<file path="src/rtl/sr_pulse_driver.sv">
// SR latch command driver: one fixed-width S or R pulse per accepted command, then a quiet gap.
// Pulse starts the edge after accept; cmd_ready stays low for PULSE_W+GAP_W cycles. Optional readback check under SR_DRV_READBACK_EN.
module sr_pulse_driver #(
    parameter int PULSE_W = 4,
    parameter int GAP_W   = 2
) (
    input  logic clk,
    input  logic rst,
    input  logic cmd_valid,
    input  logic cmd_set,
    output logic cmd_ready,
    output logic S,
    output logic R,
    output logic q_exp,
    output logic busy
`ifdef SR_DRV_READBACK_EN
    ,
    input  logic q_fb,
    output logic err
`endif
);

    typedef enum logic [1:0] {
        ST_IDLE  = 2'd0,
        ST_PULSE = 2'd1,
        ST_GAP   = 2'd2
    } state_t;

    localparam logic [7:0] PULSE_LD = 8'(PULSE_W - 1);
    localparam logic [7:0] GAP_LD   = (GAP_W > 0) ? 8'(GAP_W - 1) : 8'd0;

    state_t     r_state;
    logic [7:0] r_cnt;
    logic       r_type;
    logic       r_s;
    logic       r_r;
    logic       r_q_exp;
    logic       r_ready;
    logic       r_busy;
    logic       w_pulse_done;

    assign w_pulse_done = (r_state == ST_PULSE) && (r_cnt == 8'd0);

    // S and R are only ever loaded as complements or both zero, so S&&R cannot occur.
    always_ff @(posedge clk) begin
        if (rst) begin
            r_state <= ST_IDLE;
            r_cnt   <= 8'd0;
            r_type  <= 1'b0;
            r_s     <= 1'b0;
            r_r     <= 1'b0;
            r_q_exp <= 1'b0;
            r_ready <= 1'b1;
            r_busy  <= 1'b0;
        end else begin
            case (r_state)
                ST_IDLE: begin
                    if (cmd_valid) begin
                        r_state <= ST_PULSE;
                        r_type  <= cmd_set;
                        r_cnt   <= PULSE_LD;
                        r_s     <= cmd_set;
                        r_r     <= !cmd_set;
                        r_ready <= 1'b0;
                        r_busy  <= 1'b1;
                    end
                end
                ST_PULSE: begin
                    if (w_pulse_done) begin
                        r_s     <= 1'b0;
                        r_r     <= 1'b0;
                        r_q_exp <= r_type;
                        r_cnt   <= GAP_LD;
                        if (GAP_W > 0) begin
                            r_state <= ST_GAP;
                        end else begin
                            r_state <= ST_IDLE;
                            r_ready <= 1'b1;
                            r_busy  <= 1'b0;
                        end
                    end else begin
                        r_cnt <= r_cnt - 8'd1;
                    end
                end
                ST_GAP: begin
                    if (r_cnt == 8'd0) begin
                        r_state <= ST_IDLE;
                        r_ready <= 1'b1;
                        r_busy  <= 1'b0;
                    end else begin
                        r_cnt <= r_cnt - 8'd1;
                    end
                end
                default: begin
                    r_state <= ST_IDLE;
                    r_s     <= 1'b0;
                    r_r     <= 1'b0;
                    r_ready <= 1'b1;
                    r_busy  <= 1'b0;
                end
            endcase
        end
    end

    assign S         = r_s;
    assign R         = r_r;
    assign q_exp     = r_q_exp;
    assign cmd_ready = r_ready;
    assign busy      = r_busy;

`ifdef SR_DRV_READBACK_EN
    logic [1:0] r_fb_sync;
    logic [1:0] r_idle_cnt;
    logic       r_chk_en;
    logic       r_err;

    // Compare only after the latch output has been settled in IDLE for a few cycles.
    always_ff @(posedge clk) begin
        if (rst) begin
            r_fb_sync  <= 2'b00;
            r_idle_cnt <= 2'd0;
            r_chk_en   <= 1'b0;
            r_err      <= 1'b0;
        end else begin
            r_fb_sync <= {r_fb_sync[0], q_fb};
            if (r_state != ST_IDLE) begin
                r_idle_cnt <= 2'd0;
            end else if (r_idle_cnt != 2'd3) begin
                r_idle_cnt <= r_idle_cnt + 2'd1;
            end
            if (w_pulse_done) begin
                r_chk_en <= 1'b1;
            end
            if ((r_state == ST_IDLE) && (r_idle_cnt == 2'd3) && r_chk_en &&
                (r_fb_sync[1] != r_q_exp)) begin
                r_err <= 1'b1;
            end
        end
    end

    assign err = r_err;
`endif

endmodule

</file>
<file path="config.mk">
export PLATFORM = asap7
export DESIGN_NAME = sr_pulse_driver
export DESIGN_NICKNAME = d
export VERILOG_FILES = /design/src/rtl/sr_pulse_driver.sv
export SDC_FILE = /design/constraint.sdc
export NUM_CORES = 1
export LEC_CHECK = 0
export ABC_CLOCK_PERIOD_IN_PS = 520
export BUFFER_PORTS_ARGS = -buffer_cell BUFx3_ASAP7_75t_R
export CAP_MARGIN = 20
export CORE_MARGIN = 1
export CORE_UTILIZATION = 60
export CORNER = TC
export DETAILED_ROUTE_END_ITERATION = 7
export GPL_TIMING_DRIVEN = 0
export PLACE_DENSITY_LB_ADDON = 0.12
export SETUP_SLACK_MARGIN = 10.0
export SYNTH_ARGS = -nofsm -noshare
export SYNTH_HDL_FRONTEND = slang
export SYNTH_SLANG_ARGS = --single-unit
</file>
<file path="constraint.sdc">
# times in ps, capacitances in fF
create_clock -name clk -period 520 [get_ports clk]
set_input_delay 52 -clock clk [delete_from_list [all_inputs] [get_ports clk]]
set_output_delay 52 -clock clk [all_outputs]
set_load 1 [all_outputs]
</file>
<file path="asap7_excerpts/config.mk">
# Some lines of asap7/config.mk
# The design's config.mk overrides what is set with ?=.
export DONT_USE_CELLS          = *x1p*_ASAP7* *xp*_ASAP7*
export DONT_USE_CELLS          += SDF* ICG*
export IO_PLACER_H             ?= M4
export IO_PLACER_V             ?= M5
export MIN_ROUTING_LAYER       ?= M2
export MIN_CLK_ROUTING_LAYER   ?= M4
export MAX_ROUTING_LAYER       ?= M7
</file>
<file path="asap7_excerpts/tech.lef">
# Some lines of asap7/lef/asap7_tech_1x_201209.lef
LAYER M2
  TYPE ROUTING ;
  DIRECTION HORIZONTAL ;
  WIDTH 0.018 ;
  PITCH 0.045 0.036 ;
END M2
LAYER M3
  TYPE ROUTING ;
  DIRECTION VERTICAL ;
  PITCH 0.036 ;
  WIDTH 0.018 ;
END M3
LAYER M4
  TYPE ROUTING ;
  DIRECTION HORIZONTAL ;
  PITCH 0.048 ;
  WIDTH 0.024 ;
END M4
LAYER M5
  TYPE ROUTING ;
  DIRECTION VERTICAL ;
  PITCH 0.048 ;
  WIDTH 0.024 ;
END M5
LAYER M6
  TYPE ROUTING ;
  DIRECTION HORIZONTAL ;
  PITCH 0.064 ;
  WIDTH 0.032 ;
END M6
LAYER M7
  TYPE ROUTING ;
  DIRECTION VERTICAL ;
  PITCH 0.064 ;
  WIDTH 0.032 ;
  TYPE ROUTING ;
  DIRECTION VERTICAL ;
END M7
# Some lines of asap7/lef/asap7sc7p5t_28_R_1x_220121a.lef
SITE asap7sc7p5t
  CLASS CORE ;
  SIZE 0.054 BY 0.270 ;
END asap7sc7p5t
</file>
<file path="asap7_excerpts/setRC.tcl">
# Some lines of asap7/setRC.tcl
# kohm/um and fF/um, for estimates until the routed wires are extracted.
set_layer_rc -layer M2 -resistance 4.62311E-02 -capacitance 1.84542E-01
set_layer_rc -layer M3 -resistance 3.63251E-02 -capacitance 1.53955E-01
set_layer_rc -layer M4 -resistance 2.03083E-02 -capacitance 1.89434E-01
set_layer_rc -layer M5 -resistance 1.93005E-02 -capacitance 1.71593E-01
set_layer_rc -layer M6 -resistance 1.18619E-02 -capacitance 1.76146E-01
set_layer_rc -layer M7 -resistance 1.25311E-02 -capacitance 1.47030E-01
set_wire_rc -signal -resistance 3.23151E-02 -capacitance 1.73323E-01
set_wire_rc -clock -resistance 5.13971E-02 -capacitance 1.44549E-01
</file>
<file path="asap7_excerpts/cells.lib">
/* Parts of the Liberty data used for synthesis and timing (excerpt, values as in the source).
   Cells: for some kinds of gate, the type with the most instances after synthesis of the first run.
   It also covers part of the worst setup path after layout of the first run. Delay tables are given
   for some arcs of that path. Of an arc's conditions, only those that set its delay on the path are
   kept. Further tables are examples, with their first few index points only. All files have the
   units and conditions of the first. Everything else is left out. */
/* asap7/lib/NLDM/asap7sc7p5t_AO_RVT_TT_nldm_211120.lib.gz */
library (asap7sc7p5t_AO_RVT_TT_nldm_211120) {
  delay_model : table_lookup;
  capacitive_load_unit (1,ff);
  leakage_power_unit : "1pW";
  time_unit : "1ps";
  voltage_unit : "1V";
  nom_temperature : 25;
  nom_voltage : 0.7;
  operating_conditions (PVT_0P7V_25C) {
    process : 1;
    temperature : 25;
    voltage : 0.7;
  }
  lu_table_template (delay_template_7x7_x1) {
    variable_1 : input_net_transition;
    variable_2 : total_output_net_capacitance;
  }
  cell (AO21x1_ASAP7_75t_R) {
    area : 0.08748;
    leakage_power () {
      value : 121.333;
    }
    pin (Y) {
      direction : output;
      function : "(A1 * A2) + (B)";
    }
    pin (A1) {
      direction : input;
      capacitance : 0.556025;
    }
    pin (A2) {
      direction : input;
      capacitance : 0.57002;
    }
    pin (B) {
      direction : input;
      capacitance : 0.570737;
    }
  }
  cell (AO221x2_ASAP7_75t_R) {
    area : 0.16038;
    pin (Y) {
      direction : output;
      function : "(A1 * A2) + (B1 * B2) + (C)";
      timing () {
        related_pin : "C";
        timing_sense : positive_unate;
        timing_type : combinational;
        when : "(A1 * !A2 * B1 * !B2)";
        cell_fall (delay_template_7x7_x1) {
          index_1 ("5, 10, 20, 40, 80, 160, 320");
          index_2 ("1.44, 2.88, 5.76, 11.52, 23.04, 46.08, 92.16");
          values ( \
            "35.9169, 40.0922, 46.7276, 57.7817, 77.5435, 115.364, 190.348", \
            "37.1842, 41.3602, 47.9695, 59.029, 78.79, 116.643, 191.596", \
            "39.6526, 43.8206, 50.47, 61.5362, 81.2976, 119.134, 194.113", \
            "44.5759, 48.7228, 55.3513, 66.3547, 86.1175, 123.959, 198.919", \
            "53.119, 57.4415, 64.2103, 75.4269, 95.2374, 133.112, 208.085", \
            "65.5423, 70.1064, 77.1802, 88.6279, 108.667, 146.837, 221.76", \
            "82.8297, 87.8469, 95.4042, 107.206, 127.672, 165.797, 240.987" \
          );
        }
      }
    }
    pin (A1) {
      direction : input;
      capacitance : 0.47135;
    }
    pin (A2) {
      direction : input;
      capacitance : 0.437134;
    }
    pin (B1) {
      direction : input;
      capacitance : 0.517559;
    }
    pin (B2) {
      direction : input;
      capacitance : 0.484716;
    }
    pin (C) {
      direction : input;
      capacitance : 0.481283;
    }
  }
}
/* asap7/lib/NLDM/asap7sc7p5t_INVBUF_RVT_TT_nldm_220122.lib.gz */
library (asap7sc7p5t_INVBUF_RVT_TT_nldm_211120) {
  cell (INVx1_ASAP7_75t_R) {
    area : 0.04374;
    leakage_power () {
      value : 51.1588;
    }
    pin (Y) {
      direction : output;
      function : "!A";
    }
    pin (A) {
      direction : input;
      capacitance : 0.619928;
    }
  }
}
/* asap7/lib/NLDM/asap7sc7p5t_OA_RVT_TT_nldm_211120.lib.gz */
library (asap7sc7p5t_OA_RVT_TT_nldm_211120) {
  cell (OA21x2_ASAP7_75t_R) {
    area : 0.10206;
    leakage_power () {
      value : 177.822;
    }
    pin (Y) {
      direction : output;
      function : "(A1 * B) + (A2 * B)";
    }
    pin (A1) {
      direction : input;
      capacitance : 0.554684;
    }
    pin (A2) {
      direction : input;
      capacitance : 0.584891;
    }
    pin (B) {
      direction : input;
      capacitance : 0.572654;
    }
  }
}
/* asap7/lib/NLDM/asap7sc7p5t_SEQ_RVT_TT_nldm_220123.lib */
library (asap7sc7p5t_SEQ_RVT_TT_nldm_220123) {
  lu_table_template (delay_template_7x7) {
    variable_1 : input_net_transition;
    variable_2 : total_output_net_capacitance;
  }
  power_lut_template (passive_power_template_7x1) {
    variable_1 : input_transition_time;
  }
  cell (DFFHQNx1_ASAP7_75t_R) {
    area : 0.2916;
    leakage_power () {
      value : 229.737;
    }
    pin (QN) {
      direction : output;
      function : "IQN";
      timing () {
        related_pin : "CLK";
        timing_sense : non_unate;
        timing_type : rising_edge;
        cell_rise (delay_template_7x7) {
          index_1 ("5, 10, 20, 40, 80, 160, 320");
          index_2 ("0.72, 1.44, 2.88, 5.76, 11.52, 23.04, 46.08");
          values ( \
            "46.8856, 51.7585, 59.6949, 73.0025, 96.6372, 142.289, 233.065", \
            "48.6113, 53.4897, 61.4278, 74.7336, 98.3684, 144.016, 234.801", \
            "51.8696, 56.7494, 64.6866, 77.9935, 101.628, 147.28, 238.056", \
            "57.2704, 62.1524, 70.0953, 83.3979, 107.046, 152.682, 243.462", \
            "64.7174, 69.5804, 77.5282, 90.8352, 114.478, 160.117, 250.894", \
            "74.8327, 79.7006, 87.6505, 100.964, 124.6, 170.263, 261.046", \
            "88.0252, 92.9301, 100.866, 114.184, 137.832, 183.475, 274.383" \
          );
        }
      }
    }
    pin (CLK) {
      direction : input;
      capacitance : 0.474736;
      internal_power () {
        when : "(!D * !QN)";
        fall_power (passive_power_template_7x1) {
          index_1 ("5, 10, 20");
          values ( \
            "0.573837, 0.570405, 0.564506" \
          );
        }
      }
    }
    pin (D) {
      direction : input;
      capacitance : 0.558822;
    }
    ff (IQN,IQNN) {
      clocked_on : "CLK";
      next_state : "!D";
    }
  }
}
/* asap7/lib/NLDM/asap7sc7p5t_SIMPLE_RVT_TT_nldm_211120.lib.gz */
library (asap7sc7p5t_SIMPLE_RVT_TT_nldm_211120) {
  cell (AND2x2_ASAP7_75t_R) {
    area : 0.08748;
    leakage_power () {
      value : 149.786;
    }
    pin (Y) {
      direction : output;
      function : "(A * B)";
    }
    pin (A) {
      direction : input;
      capacitance : 0.483326;
    }
    pin (B) {
      direction : input;
      capacitance : 0.526322;
    }
  }
}
</file>
* Use of the excerpt's cells after synthesis of the first run
** Instances and area
- DFFHQNx1 :: number 16, area 4.666 um2
- INVx1 :: number 14, area 0.612 um2
- OA21x2 :: number 10, area 1.021 um2
- AND2x2 :: number 6, area 0.525 um2
- AO21x1 :: number 5, area 0.437 um2
- AO221x2 :: number 1, area 0.160 um2
- other types (26) :: number 52, area 6.167 um2
- all cells :: number 104, area 13.589 um2

* Slew, load and delay along the final worst setup path of the first run
Extracted parasitics: loads include the wires, and delays are computed at the effective capacitance, not at the whole load.
** Start of the path
- Path kind :: reg2reg
- Launch clock arrival :: 44.7 ps
** Arcs
- DFFHQNx1 :: timing arc CLK to QN, transitions rise to rise, wire delay to the input 0.0 ps, slew at the input 29.0 ps, output load 4.06 fF, cell delay 72.5 ps, output arrival 117.2 ps
- AND5x2 :: timing arc D to Y, transitions rise to rise, wire delay to the input 0.3 ps, slew at the input 48.2 ps, output load 7.68 fF, cell delay 61.1 ps, output arrival 178.5 ps
- AOI211x1 :: timing arc A2 to Y, transitions rise to fall, wire delay to the input 1.8 ps, slew at the input 46.0 ps, output load 3.69 fF, cell delay 45.2 ps, output arrival 225.5 ps
- OA211x2 :: timing arc A2 to Y, transitions fall to fall, wire delay to the input 0.3 ps, slew at the input 61.6 ps, output load 0.53 fF, cell delay 45.8 ps, output arrival 271.5 ps
- AO221x2 :: timing arc C to Y, transitions fall to fall, wire delay to the input 0.0 ps, slew at the input 12.4 ps, output load 0.66 fF, cell delay 35.5 ps, output arrival 307.0 ps
** End of the path
- Arrival time :: 307.1 ps
- Data required time :: 564.9 ps
- Slack :: 257.8 ps

==> metrics.md, run 1 <==
| Metric | Value |
|---|---|
| Leakage power of the design | `about 13 nW` |
| Portion of the clock cycle consumed by the worst path in the final layout | `0.504` |
| Critical path origin | `r_cnt[6]` |
| Number of setup violations in the final report | `0` |
| Via density per instance | `6.66` |
| Max-capacitance violation count | `0` |
| # port buffers | `7` |
| # rows | `17` |
| Core Area | `21.6 um2` |
| Setup TNS after final layout | `0 ps` |
| Synthesis-to-finish area growth | `14.3%` |
| Highest achievable clock rate | `3810 MHz` |
| Clock-pin slew on the worst setup and hold paths | `between 20 and 30 ps` |
| Number of antenna cells inserted | `0` |
| Overflow left after global routing | `0` |
| Yosys warnings | `1` |
| Worst IR drop on VDD | `around 3.4 mV` |
| Post-Route Skew | `3.63 ps` |
| Initial Utilization | `0.630` |
| R2R cell count | `4` |
| Vias in the first global route | `908` |
| Required time of the critical path | `565 ps` |
| Share of the synthesized area in compound gates (AO/OA/AOI/OAI) | `0.276` |
| Type of the most critical hold path | `in -> reg` |
| Slew headroom | `0.807` |
| Proportion of layout cells with a drive suffix above 1 | `0.409` |
| Yosys reg bits | `16` |
| Setup Buffers After CTS | `0` |
| Combinational family with the most area after synthesis | `compound AO/OA/AOI/OAI gates` |
| Area share of and/or/nand/nor cells after synthesis | `0.252` |
| Number of remaining DRC errors | `0` |
| Synth area leaders | `DFFHQNx1 34%, OA21x2 7.5%, INVx1 4.5%` |
| Placed wire-length estimate | `173 um` |
| Number of buffers inserted during clock tree synthesis | `3` |
| Share of the synthesized area in the top cell type | `0.343` |
| Max Buffers Root-to-Sink | `2` |
| Aggregate global-route resource usage | `0.0689` |
| Synthesized-area fraction occupied by xor and xnor cells | `0.0354` |
| Primary FF master, synth | `DFFHQNx1` |
| Clock root buffer master | `BUFx2` |
| Total detailed-routing wirelength | `approximately 230 um` |
| Worst endpoint data arrival time | `307 ps` |
| Die span in x | `6.76 um` |
| Dominant cell by count in the synthesized netlist | `DFFHQNx1` |
| CP Class | `reg -> reg` |
| FFs w/ async S/R, synth | `0` |
| Number of nets in the layout | `120` |
| Unrepaired setup endpoints after global routing | `no` |
| Post-Route Hold Slack | `23.7 ps` |
| Syn avg cell area | `0.131 um2` |
| Via count | `993` |
| DP Worst Slack | `263 ps` |
| Setup crit end kind | `flop` |
| Status | `complete, no violations` |
| Post-synthesis adder-cell area fraction | `0.00966` |
| Resized Gates After CTS | `0` |
| Power density relative to cell area | `between 9000 and 10000 mW/mm2` |
| Final Hold Fails | `0` |
| Origin of the critical flop-to-flop path | `r_cnt[6]` |
| Die height | `6.76 um` |
| End point of the critical path | `r_cnt[5]` |
| Fin util | `0.720` |
| Library cell with the largest summed area after synthesis | `DFFHQNx1` |
| Sequential element share of the synthesized area | `0.343` |
| Detailed router's first-iteration violation count | `25` |
| Measured slew at the worst slew-check pin | `61.6 ps` |
| Final worst slack | `258 ps` |
| Final critical-path required period | `262 ps` |
| Quantity of hold-fixing buffers added after cts | `0` |
| Final Total Pwr | `0.000150 W` |
| Post-synthesis instance total | `104` |
| Routability-driven placement congestion ratio | `roughly 0.50` |
| Endpoint of the lowest-slack register-to-register path | `r_cnt[5]` |
| CTS tree | `built` |
| Wire length per cell after detailed routing | `1.52 um` |
| Maximum fanout encountered on the critical timing path | `9` |
| Ports | `9` |
| Kind of launch point of the worst setup path | `flop` |
| H-tree level count | `1` |
| Cell area after technology mapping | `around 14 um2` |
| Final Max Slew Viols | `0` |
| Clk sinks | `16` |
| ANT nets after route | `0` |
| Number of detailed-routing iterations run before antenna repair | `2` |
| Number of nets in the synthesized netlist | `108` |
| Maximum number of pins on one net before global-route repair | `11` |
| Post-synth top cells | `16 x DFFHQNx1, 14 x INVx1, 10 x OA21x2` |
| Total Die Area | `45.7 um2` |
| Setup slack, reg-to-reg | `~260 ps` |
| Clock Latency Late Sink | `45 ps` |
| Global-route wire length before repair | `391 um` |
| Distinct cell type count of the synthesized netlist | `32` |
critical path, stage by stage, from the launching register on:
cell and delay [ps]:
DFFHQNx1 72, AND5x2 61, AOI211x1 45, OA211x2 46, AO221x2 36
power by group:
part	leakage (nW)	switching [W]	internal (W)	total (W)
logic	9.21	0.0000386	0.0000354	0.0000741
registers	3.58	0.00000627	0.0000482	0.0000545
clock network	0.341	0.0000117	0.00000945	0.0000212
total	13.1	0.0000566	0.0000931	0.000150
flip-flops by register name (all words and copies together) (netlist names):
register,flops
cmd_ready,1
R,1
busy,1
r_type,1
r_cnt,8
q_exp,1
r_state,2
S,1
cell type report:
| type | instances | area, um2 |
|---|---|---|
| multi-input cells | 68 | 7.79 |
| flip-flops and latches | 16 | 4.67 |
| fillers | 111 | 6.04 |
| plain buffers | 6 | 0.525 |
| inverters | 14 | 0.612 |
| clock buffers | 4 | 0.335 |
| repair buffers | 7 | 0.612 |
| well taps | 34 | 0.991 |
kinds of logic after synthesis:
kind of cell | count (synthesis)
AO/OA/AOI/OAI | 32
flip-flops | 16
adder cells (fa/ha/maj) | 1
AND/OR/NAND/NOR | 32
buffers and inverters | 20
XOR/XNOR | 3
cell usage in the layout, fill, tap and decap left out, drive strengths merged:
cell type / netlist / layout
OR4: 2 / 2
AO32: 3 / 3
AOI211: 2 / 2
AND5: 3 / 3
OA211: 4 / 4
AND4: 3 / 3
AOI221: 1 / 1
AO21: 5 / 5
NAND3: 3 / 3
OR3: 2 / 2
AOI21: 3 / 3
DFFHQN: 16 / 16
XNOR2: 2 / 2
BUF: 6 / 17
AO221: 3 / 3
AND3: 3 / 3
MAJ: 1 / 1
OR5: 1 / 1
NOR2: 4 / 4
INV: 14 / 14
XOR2: 1 / 1
AND2: 6 / 6
OA21: 10 / 10
OAI21: 1 / 1
NAND2: 4 / 4
OR2: 1 / 1
metal layers:
metal,vias up,global-route usage,wire length [um]
M1,396,-,-
M2,526,0.163,90
M3,62,0.128,108
M4,9,0.0173,18
M5,0,0.0296,8
M6,0,0,0
M7,-,0,0
how the worst min path moves through the flow:
stage / start / endpoint / slack (ps) / cells after the start
3_5_place_dp: S / S / 68 / 2
4_1_cts: cmd_set / S / 22 / 2
5_1_grt: cmd_set / S / 20 / 2
6_report: cmd_set / S / 24 / 2
3_3_place_gp: S / S / 67 / 2
2_1_floorplan: cmd_set / r_type / 59 / 2
stage by stage:
step / instances / cell area [um2]
2_1_floorplan: 104 / 13.6
3_3_place_gp: 145 / 15.2
3_5_place_dp: 145 / 15.2
4_1_cts: 149 / 15.5
5_1_grt: 149 / 15.5
6_report: 149 / 15.5
(Power assumes the default switching activity.)
==> run 2: changes to the inputs <==
- ABC_CLOCK_PERIOD_IN_PS: 520 -> 269
- CORE_UTILIZATION: 60 -> 58
- clock period: 520 -> 269 ps (I/O delays scaled with it)
==> run 2 against run 1 <==
  * Via count is 3.1% higher
  * Sequential share of layout area is 1.0 points lower
  * Die area is 2.4% higher
  * Combinational power is 110% higher
  * Critical path depth is 2 higher
  * Wire length is 10% higher
  * Register-to-register slack worse by 250 ps
  * Worst setup slack worse by 250 ps
  * Flip-flop and latch count stayed put
  * Cell count is 4.7% higher
  * Power is 100% higher
==> metrics.md, run 2 (synthesis results as in run 1) <==
| Metric | Value |
|---|---|
| Clock-pin slew on the worst setup and hold paths | `30 ps (was 29 ps)` |
| Final Hold Fails | `0 (unchanged)` |
| Clock root buffer master | `BUFx2 (unchanged)` |
| Core Area | `22.1 um2 (was 21.6 um2)` |
| CTS tree | `built (unchanged)` |
| Overflow left after global routing | `0 (unchanged)` |
| Commonest non-fill, non-tap cell in the layout | `DFFHQNx1 (unchanged)` |
| Post-Route Hold Slack | `14.7 ps (was 23.7 ps)` |
| Routability-driven placement congestion ratio | `0.496 (about the same)` |
| Sequence of cells on the critical path | `BUFx6f -> AND5x2 -> AOI211x1 -> BUFx3 -> AO21x1 -> AO32x1 (was AND5x2 -> AOI211x1 -> OA211x2 -> AO221x2)` |
| Length of routed M3 wiring | `124 um (was 108 um)` |
| H-tree level count | `1 (unchanged)` |
| Detailed router's first-iteration violation count | `30 (was 25)` |
| Setup crit end kind | `flop (unchanged)` |
| Max Buffers Root-to-Sink | `2 (unchanged)` |
| Final Max Slew Viols | `0 (unchanged)` |
| Filler cell count in the final layout | `123 (was 111)` |
| Number of detailed-routing iterations run before antenna repair | `2 (unchanged)` |
| Final critical-path required period | `257 ps (was 262 ps)` |
| Number of setup violations in the final report | `0 (unchanged)` |
| Number of remaining DRC errors | `0 (unchanged)` |
| Kind of launch point of the worst setup path | `flop (unchanged)` |
| Fin util | `0.731 (was 0.720)` |
| Type of the most critical hold path | `in -> reg (unchanged)` |
| Maximum cell stage delay along the critical path | `58 ps (was 72 ps)` |
| ANT nets after route | `0 (unchanged)` |
| Power density relative to cell area | `19000 mW/mm2 (was 9640 mW/mm2)` |
| Number of buffers inserted during clock tree synthesis | `3 (unchanged)` |
| Max-capacitance violation count | `0 (unchanged)` |
| Unrepaired setup endpoints after global routing | `no (unchanged)` |
| # rows | `17 (unchanged)` |
| Aggregate global-route resource usage | `0.0655 (was 0.0689)` |
| Proportion of layout cells with a drive suffix above 1 | `0.451 (was 0.409)` |
| Post-route non-filler standard cell count | `156 (was 149)` |
| Total detailed-routing wirelength | `249 um (was 226 um)` |
| Die height | `6.84 um (was 6.76 um)` |
| Via count | `1024 (was 993)` |
| Synthesis-to-finish area growth | `18.7% (was 14.3%)` |
| Post-Route Skew | `3.25 ps (was 3.63 ps)` |
| Clock Latency Late Sink | `45 ps (about the same)` |
| Registers with the most flip-flops | `r_cnt: 8 flops, r_state: 2 flops (unchanged)` |
| Clk sinks | `16 (unchanged)` |
| Most used cells in the layout excluding fill and tap cells | `15 x DFFHQNx1, 14 x INVx1, 13 x BUFx3 (was 16 x DFFHQNx1, 14 x INVx1, 10 x OA21x2)` |
| Portion of the clock cycle consumed by the worst path in the final layout | `0.957 (was 0.504)` |
| Maximum number of pins on one net before global-route repair | `11 (unchanged)` |
| Setup TNS after final layout | `0 ps (unchanged)` |
| Total Die Area | `46.8 um2 (was 45.7 um2)` |
| Maximum fanout encountered on the critical timing path | `7 (was 9)` |
| M4 wire len | `20 um (was 18 um)` |
| Routed M2 length | `98 um (was 90 um)` |
| Number of nets in the layout | `127 (was 120)` |
| Measured slew at the worst slew-check pin | `60.8 ps (was 61.6 ps)` |
| CP Class | `reg -> reg (unchanged)` |
| Leakage power of the design | `14.1 nW (was 13.1 nW)` |
| Highest achievable clock rate | `3880 MHz (was 3810 MHz)` |
| Worst path top cell family by delay | `compound AO/OA/AOI/OAI gates (unchanged)` |
| Flip-flop count of the largest register after layout | `8 (unchanged)` |
| Vias in the first global route | `974 (was 908)` |
| Register ranked first by flip-flop count | `r_cnt (unchanged)` |
| Initial Utilization | `0.616 (was 0.630)` |
| Die span in x | `6.84 um (was 6.76 um)` |
| Ports | `9 (unchanged)` |
| Post-placement cell count | `145 (unchanged)` |
| Global-route wire length before repair | `407 um (was 391 um)` |
| Status | `complete, no violations (unchanged)` |
| WP buf/inv | `2 (was 0)` |
| Placed wire-length estimate | `179 um (was 173 um)` |
| Worst IR drop on VDD | `6.45 mV (was 3.38 mV)` |
| Worst endpoint data arrival time | `301 ps (was 307 ps)` |
| # port buffers | `7 (unchanged)` |
| Required time of the critical path | `312 ps (was 565 ps)` |
| Final Total Pwr | `0.000306 W (was 0.000150 W)` |
| Slew headroom | `0.810 (was 0.807)` |
| Via density per instance | `6.56 (was 6.66)` |
| Wire length per cell after detailed routing | `1.60 um (was 1.52 um)` |
| CP max-delay cell | `DFFHQNx1 (unchanged)` |
| Number of antenna cells inserted | `0 (unchanged)` |
run 2: cell types whose count changed in the layout (fill, tap and decap cells not counted):
cell | previous run | this run
BUFx3 | 8 | 13
BUFx2 | 7 | 9
DFFHQNx1 | 16 | 15
DFFHQNx2 | 0 | 1
run 2: worst paths after layout:
path,start,end,slack (ps),cells past startpoint
min reg2reg,r_type,r_type,68,2
max reg2reg,r_cnt[5],R,12,6
max,r_cnt[5],R,12,6
min,cmd_set,S,15,3
run 2: power by group:
group / internal, W / switching (W)
sequential: 0.0000937 / 0.0000119
clock: 0.0000183 / 0.0000235
combinational: 0.0000793 / 0.0000791
total: 0.000191 / 0.000114
run 2: area by class of cell:
class | count | area [um2] | share of cell area
timing repair buffer | 14 | 1.20 | 0.0741
inverter | 14 | 0.612 | 0.0380
multi-input combinational | 68 | 7.79 | 0.483
clock buffer | 4 | 0.335 | 0.0208
buffer | 6 | 0.525 | 0.0325
tap | 34 | 0.991 | 0.0615
sequential | 16 | 4.68 | 0.290
run 2: per-stage QoR:
| step | cell area (um2) | setup WS, ps |
|---|---|---|
| after floorplan | 13.6 | 26.2 |
| after global placement | 15.2 | 11.9 |
| after detailed placement | 15.2 | 10.6 |
| after CTS | 15.8 | 10.0 |
| after global routing | 16.1 | 9.05 |
| final | 16.1 | 11.6 |
run 2: timing repair:
| action | CTS | global route |
|---|---|---|
| endpoints found under the setup margin | 1 | 4 |
| setup buffers | 1 | 4 |
| endpoints found under the hold margin | 3 | 0 |
| pin swaps | 1 | 1 |
| cloned | 0 | 0 |
| gates resized for setup | 0 | 1 |
| hold buffers | 2 | 0 |
run 2: worst min-delay path, cell delays in order:
cell	delay, ps
BUFx2	15
BUFx3	16
AO32x1	19
run 2: metal layers:
metal,vias up,share of wire,global-route usage
M1,410,-,-
M2,554,0.39,0.148
M3,51,0.50,0.124
M4,9,0.080,0.0300
M5,0,0.020,0.0175
M6,0,0,0
M7,-,0,0
